$ cat src/rtl/mac_feeder_pkg.sv
// mac_feeder_pkg: shared types and defaults for the MacArray input feeder.
//   - state_t      : feeder FSM states
//   - DEF_*        : default array geometry / bit widths shared with MacArray
//   - skew_depth() : extra delay stages for ifmap row r (row r lags row 0 by r cycles)
package mac_feeder_pkg;

  localparam int DEF_MAC_ROW        = 16;
  localparam int DEF_MAC_COL        = 16;
  localparam int DEF_IFMAP_BITWIDTH = 16;
  localparam int DEF_W_BITWIDTH     = 8;
  localparam int DEF_CNT_BITWIDTH   = 16;

  typedef enum logic [2:0] {
    IDLE,
    W_PRE,
    W_LOAD,
    IF_START,
    IF_FEED,
    DRAIN
  } state_t;

  // Row r of the array sees its ifmap element r cycles after row 0.
  function automatic int skew_depth(input int row);
    return row;
  endfunction

endpackage

$ cat src/rtl/mac_feeder_skew_line.sv
// mac_skew_line: DEPTH-stage shift register used to skew one ifmap row.
//   clk, rst : clock, synchronous active-high reset (clears every stage)
//   in       : {enable, data} from the feeder output register
//   out      : in delayed by DEPTH cycles; DEPTH=0 passes in straight through
module mac_skew_line #(
  parameter int DEPTH = 1,
  parameter int WIDTH = 1
) (
  input  logic             clk,
  input  logic             rst,
  input  logic [WIDTH-1:0] in,
  output logic [WIDTH-1:0] out
);

  if (DEPTH == 0) begin : g_wire
    // Row 0 uses the feeder output register directly.
    logic unused_clk_rst;
    assign unused_clk_rst = clk ^ rst;
    assign out = in;
  end else begin : g_shift
    logic [WIDTH-1:0] stage [DEPTH];

    always_ff @(posedge clk) begin
      if (rst) begin
        // NOTE: the delay stages are cleared on reset (not left as plain storage)
        // so an abort mid-tile cannot leak stale enables into the array.
        for (int i = 0; i < DEPTH; i++) stage[i] <= '0;
      end else begin
        stage[0] <= in;
        for (int i = 1; i < DEPTH; i++) stage[i] <= stage[i-1];
      end
    end

    assign out = stage[DEPTH-1];
  end

endmodule

$ cat src/rtl/mac_feeder.sv
// mac_feeder: transmitter for the MacArray input interface.
// Takes one weight tile (MAC_ROW row beats) and a stream of ifmap vectors from
// valid/ready sources and produces the MacArray protocol: w_prefetch pulse,
// weight-row beats, ifmap_start pulse, then per-row skewed ifmap enable/data.
//
// Ports:
//   clk, rst                 clock, synchronous active-high reset
//   start_in / reuse_w_in / ifmap_num_in   tile command, sampled in IDLE only
//   busy_out, done_out       tile in progress / one-cycle end-of-tile pulse
//   w_valid_in/w_ready_out/w_data_in              weight row source
//   ifmap_valid_in/ifmap_ready_out/ifmap_data_in  ifmap vector source
//   w_prefetch_out, w_enable_out, w_data_out      to MacArray weight port
//   ifmap_start_out, ifmap_enable_out, ifmap_data_out  to MacArray ifmap port
//
// Build option: define MAC_FEEDER_PERF_EN to add perf_stall_cnt_out[31:0], a
// saturating count of load/feed cycles with the active source's valid low.
module mac_feeder
  import mac_feeder_pkg::*;
#(
  parameter int MAC_ROW        = DEF_MAC_ROW,
  parameter int MAC_COL        = DEF_MAC_COL,
  parameter int IFMAP_BITWIDTH = DEF_IFMAP_BITWIDTH,
  parameter int W_BITWIDTH     = DEF_W_BITWIDTH,
  parameter int CNT_BITWIDTH   = DEF_CNT_BITWIDTH
) (
  input  logic                              clk,
  input  logic                              rst,
  input  logic                              start_in,
  input  logic                              reuse_w_in,
  input  logic [CNT_BITWIDTH-1:0]           ifmap_num_in,
  output logic                              busy_out,
  output logic                              done_out,
  input  logic                              w_valid_in,
  output logic                              w_ready_out,
  input  logic [MAC_COL*W_BITWIDTH-1:0]     w_data_in,
  input  logic                              ifmap_valid_in,
  output logic                              ifmap_ready_out,
  input  logic [MAC_ROW*IFMAP_BITWIDTH-1:0] ifmap_data_in,
  output logic                              w_prefetch_out,
  output logic                              w_enable_out,
  output logic [MAC_COL*W_BITWIDTH-1:0]     w_data_out,
  output logic                              ifmap_start_out,
  output logic [MAC_ROW-1:0]                ifmap_enable_out,
  output logic [MAC_ROW*IFMAP_BITWIDTH-1:0] ifmap_data_out
`ifdef MAC_FEEDER_PERF_EN
  ,
  output logic [31:0]                       perf_stall_cnt_out
`endif
);

  // DRAIN lasts MAC_ROW-1 cycles, so the design assumes MAC_ROW >= 2.
  localparam int WCW    = $clog2(MAC_ROW + 1);
  localparam int LANE_W = IFMAP_BITWIDTH + 1;
  localparam logic [WCW-1:0]          W_ONE      = WCW'(1);
  localparam logic [WCW-1:0]          W_LAST     = WCW'(MAC_ROW - 1);
  localparam logic [WCW-1:0]          DRAIN_LAST = WCW'(MAC_ROW - 2);
  localparam logic [CNT_BITWIDTH-1:0] CNT_ONE    = CNT_BITWIDTH'(1);

  state_t                            state;
  logic [CNT_BITWIDTH-1:0]           ifmap_num_q;
  logic [CNT_BITWIDTH-1:0]           if_cnt;
  logic [WCW-1:0]                    w_cnt;
  logic [WCW-1:0]                    drain_cnt;
  logic                              w_fire;
  logic                              if_fire;
  logic                              if_en_q;
  logic [MAC_ROW*IFMAP_BITWIDTH-1:0] if_data_q;

  assign w_ready_out     = (state == W_LOAD);
  assign ifmap_ready_out = (state == IF_FEED);
  assign w_fire          = w_valid_in & w_ready_out;
  assign if_fire         = ifmap_valid_in & ifmap_ready_out;

  // Control FSM. w_prefetch_out is raised on entry to W_PRE so it coincides
  // with that state; ifmap_start_out follows IF_START by one cycle so it lands
  // after the last weight beat has left the output register.
  always_ff @(posedge clk) begin
    if (rst) begin
      state           <= IDLE;
      busy_out        <= 1'b0;
      done_out        <= 1'b0;
      w_prefetch_out  <= 1'b0;
      ifmap_start_out <= 1'b0;
      ifmap_num_q     <= '0;
      if_cnt          <= '0;
      w_cnt           <= '0;
      drain_cnt       <= '0;
    end else begin
      // NOTE: non-blocking assignments throughout, so every register sees the
      // pre-edge state regardless of statement order; later writes win.
      done_out        <= 1'b0;
      w_prefetch_out  <= 1'b0;
      ifmap_start_out <= (state == IF_START);
      case (state)
        IDLE: begin
          if (start_in) begin
            busy_out    <= 1'b1;
            ifmap_num_q <= ifmap_num_in;
            w_cnt       <= '0;
            if_cnt      <= '0;
            if (reuse_w_in) begin
              state <= IF_START;
            end else begin
              state          <= W_PRE;
              w_prefetch_out <= 1'b1;
            end
          end
        end
        W_PRE: state <= W_LOAD;
        W_LOAD: begin
          if (w_fire) begin
            w_cnt <= w_cnt + W_ONE;
            if (w_cnt == W_LAST) state <= IF_START;
          end
        end
        IF_START: begin
          drain_cnt <= '0;
          state     <= (ifmap_num_q == '0) ? DRAIN : IF_FEED;
        end
        IF_FEED: begin
          if (if_fire) begin
            if_cnt <= if_cnt + CNT_ONE;
            if (if_cnt == ifmap_num_q - CNT_ONE) state <= DRAIN;
          end
        end
        DRAIN: begin
          drain_cnt <= drain_cnt + W_ONE;
          if (drain_cnt == DRAIN_LAST) begin
            state    <= IDLE;
            busy_out <= 1'b0;
            done_out <= 1'b1;
          end
        end
        default: state <= IDLE;
      endcase
    end
  end

  // Output register for weights and the shared first stage of every ifmap row.
  // Data registers load only on an accepted beat, so they hold across bubbles.
  always_ff @(posedge clk) begin
    if (rst) begin
      w_enable_out <= 1'b0;
      w_data_out   <= '0;
      if_en_q      <= 1'b0;
      if_data_q    <= '0;
    end else begin
      w_enable_out <= w_fire;
      if (w_fire) w_data_out <= w_data_in;
      if_en_q <= if_fire;
      if (if_fire) if_data_q <= ifmap_data_in;
    end
  end

  for (genvar r = 0; r < MAC_ROW; r++) begin : g_row
    logic [LANE_W-1:0] lane_out;

    mac_skew_line #(
      .DEPTH(skew_depth(r)),
      .WIDTH(LANE_W)
    ) u_skew (
      .clk(clk),
      .rst(rst),
      .in ({if_en_q, if_data_q[r*IFMAP_BITWIDTH +: IFMAP_BITWIDTH]}),
      .out(lane_out)
    );

    assign ifmap_enable_out[r] = lane_out[LANE_W-1];
    assign ifmap_data_out[r*IFMAP_BITWIDTH +: IFMAP_BITWIDTH] = lane_out[IFMAP_BITWIDTH-1:0];
  end

`ifdef MAC_FEEDER_PERF_EN
  logic stall;
  assign stall = ((state == W_LOAD) && !w_valid_in) ||
                 ((state == IF_FEED) && !ifmap_valid_in);

  always_ff @(posedge clk) begin
    if (rst) begin
      perf_stall_cnt_out <= '0;
    end else if ((state == IDLE) && start_in) begin
      perf_stall_cnt_out <= '0;
    end else if (stall && (perf_stall_cnt_out != '1)) begin
      perf_stall_cnt_out <= perf_stall_cnt_out + 32'd1;
    end
  end
`endif

endmodule

$ cat config.mk
export PLATFORM = asap7
export DESIGN_NAME = mac_feeder
export DESIGN_NICKNAME = d
export VERILOG_FILES = /design/src/rtl/mac_feeder_pkg.sv /design/src/rtl/mac_feeder_skew_line.sv /design/src/rtl/mac_feeder.sv
export SDC_FILE = /design/constraint.sdc
export NUM_CORES = 2
export LEC_CHECK = 0
export BUFFER_PORTS_ARGS = -buffer_cell BUFx2_ASAP7_75t_R
export CORE_MARGIN = 0.5
export CORE_UTILIZATION = 52
export CORNER = BC
export DETAILED_ROUTE_END_ITERATION = 7
export PLACE_DENSITY = 0.73
export SLEW_MARGIN = 20
export SYNTH_ARGS = -nofsm -noshare
export SYNTH_HDL_FRONTEND = slang
export SYNTH_SLANG_ARGS = --single-unit
export TNS_END_PERCENT = 100
$ cat constraint.sdc
# times in ps, capacitances in fF
create_clock -name clk -period 325 [get_ports clk]
set_clock_uncertainty 5 [all_clocks]
set_input_delay 65 -clock clk [delete_from_list [all_inputs] [get_ports clk]]
set_output_delay 65 -clock clk [all_outputs]
set_load 5 [all_outputs]
==> key figures <==
Timing
  – Period Utilization, post-route: 95.2%
  – Max Clk Rate: 3230 MHz
  – Final min period: 309 ps
  – Setup violators final: 0
  – Fin. max-slew vios: 43
  – Slew margin rel.: -15.7%
  – Setup TNS: 0 ps
  – RSZ-0062 raised after global routing: false
  – Worst slew pin tran: 370 ps
  – Final hold vios: 0

Finish
  – Area Growth Syn to Fin: 16.7%
  – Inserted Diodes: 0
  – Ratio of cells with drive above 1 in the final layout: 32.6%
  – Nets: 8100
  – Most frequent cells in the layout: DFFHQNx1 (2370), NOR2x1 (1944), BUFx2 (1792)
  – Most common library cell in the layout ignoring fill and taps: DFFHQNx1

Critical path
  – Max stage delay on crit path: 59 ps
  – CP top delay family: buffers and inverters
  – Crit-path cells: INVx1 -> AND2x2 -> BUFx6f -> AO21x1 -> OA211x2 -> BUFx2
  – Crit Path Class: reg -> reg
  – Buf+Inv Stages, Crit Path: 3
  – Worst Path Required: 397 ps
  – Crit path DAT: 381 ps
  – Crit end category: register
  – Type of origin of the critical path: register
  – Worst-path fanout max: 94
  – CP max stage cell: DFFHQNx1

Logic synthesis
  – Yosys top cell by area: DFFHQNx1
  – Register area share after synthesis: 67.6%
  – Synthesized Nets: 6704
  – Most used DFF post-synth: DFFHQNx1
  – Post-synth ARST share: 0%
  – Yosys top cell area share: 67.6%
  – Synth top area cells: DFFHQNx1 (68%), NOR2x1 (17%), OA211x2 (4.6%)
  – Synth Instances: 6298
  – Post-Syn Area: 1020 um^2
  – Synth cell types: 32
  – Syn. warnings: 11
  – Syn avg cell area: 0.162 um^2
  – Number of register bits inferred by synthesis: 2370

CTS
  – Sink Count: 2370
  – Quantity of gates resized following cts: 0
  – Total CTS buffers: 108
  – CTS root buf: BUFx16f
  – # hold bufs at CTS: 965
  – Worst skew pair latency: 89 ps
  – Clk pin slew, worst setup/hold paths: 14 ps
  – Setup bufs post-CTS: 0
  – Bufs on Longest Clock Path: 3
  – CTS tree: built
  – CTS H-tree lvls: 3

Floorplan
  – Total Die Area: 2060 um^2
  – # rows: 164
  – Initial Utilization: 52.2%
  – Die height: 45.4 um
  – Die Width: 45.4 um
  – Core outline area: 1960 um^2
  – I/O pins: 813

Placement
  – Port bufs: 812
  – DP HPWL: 9.95 mm
  – Placer Congestion: 0.629

Power and ir drop
  – Power Total: 23200 uW
  – Sequential share of power: 50.7%
  – Sw frac: 22.4%
  – Pint: 18000 uW
  – Peak supply drop: 9.67 mV
  – Share of total power in combinational logic: 10.9%
  – Leak pwr: 0.686 uW
  – Pwr Density: 19500 nW/um^2
  – Switch Pwr: 5200 uW
  – Clock Power Share: 38.5%

Route
  – First-pass DRT Iterations: 4
  – Initial drt markers: 1539
  – Post-route ant nets: 0
  – DRC viols: 0
  – Routed vias: 51900
  – WL final: 15.5 mm
  – DR WL/cell: 1.89 um
  – Vias per std cell: 6.33

Global routing
  – First-pass GRT wire length: 24.3 mm
  – Grt total ovfl: 0
  – Pin count of the biggest net entering global routing: 138
  – Total GRT Usage: 8.99%
  – Vias in the first global route: 49300

Run status
  – Failing checks: slew limit
  – Status: finished with violations

Hold path
  – HP Class: in -> reg

Job
  – Total of max-cap violations: 0
[path summary, 6_finish.rpt]
path | slack, ps | endpoint | cells after the start | startpoint
hold reg to reg | 17 | g_row[14].u_skew.g_shift.stage[0][100] | 1 | g_row[14].u_skew.g_shift.stage[0][83]
setup / recovery | 16 | w_data_out[127] | 6 | state[1]
hold / removal | 14 | if_data_q[101] | 3 | ifmap_data_in[101]
setup reg to reg | 16 | w_data_out[127] | 6 | state[1]
[flip-flops by register name, indices dropped and copies added, names as in the netlist, 3 cells and up]
signal	cells
state	3
ifmap_num_q	16
w_cnt	5
g_row.u_skew.g_shift.stage	1935
w_data_out	128
if_data_q	256
if_cnt	16
drain_cnt	5
[power groups by stage]
stage	Sequential (uW)	Combinational, uW	Clock, uW
3_5_place_dp	12100	2110	0
6_report	11800	2520	8930
3_3_place_gp	12100	2090	0
5_1_grt	11800	2590	9310
2_1_floorplan	12100	1740	0
4_1_cts	11800	2460	9030
[cells by family after synthesis]
logic type	count (synthesis)	share of synthesized area, %
compound gates	577	6.20
buf+inv	1008	5.99
fa+ha+maj	1	0.0128
simple gates	2319	19.9
flops	2370	67.6
xor+xnor	23	0.363
[metrics by stage]
step	std cells	setup slack [ps]	cell area (um^2)	hold slack (ps)	utilization, %
2_1_floorplan	6298	82.9	1020	27.8	-
3_3_place_gp	7029	47.2	1060	27.8	54.2
3_5_place_dp	7029	44.6	1060	28.0	54.2
4_1_cts	8189	13.8	1190	0.00885	60.9
5_1_grt	8190	10.2	1190	6.74	60.9
6_report	8190	15.7	1190	13.6	60.9
[cell type report]
class                      instances  area, um^2
clock buffer                     167        56.9
sequential                      2370         691
clock inverter                    28        3.88
inverter                         429        18.8
multi-input combinational       2920         271
fill                            7693         767
timing repair buffer            1865         141
tap                              411        12.0
[synth_stat cells (all sizes together), types with 6 or more instances]
cell type     n
XOR2         11
INV         429
XNOR2        12
AND4          6
OA21         12
OA211       407
NOR2       1944
BUF         579
NAND2       283
DFFHQN     2370
OAI21        12
AND3         26
OR4           7
OR3          19
OR2           8
AND2         19
AO21        134
AOI21         6
[routing by layer]
metal  wire length (um)  GRT usage, %
M5                  760          2.96
M6                    3             0
M2                 5380          18.9
M4                 1550          2.99
M7                    0             0
M3                 7780          19.0
[worst register-to-register path: stages (launching register included)]
cell and delay (ps):
DFFHQNx1 59, INVx1 26, AND2x2 32, BUFx6f 29, AO21x1 113, OA211x2 27, BUFx2 15
Power figures use the tool's default switching activity.
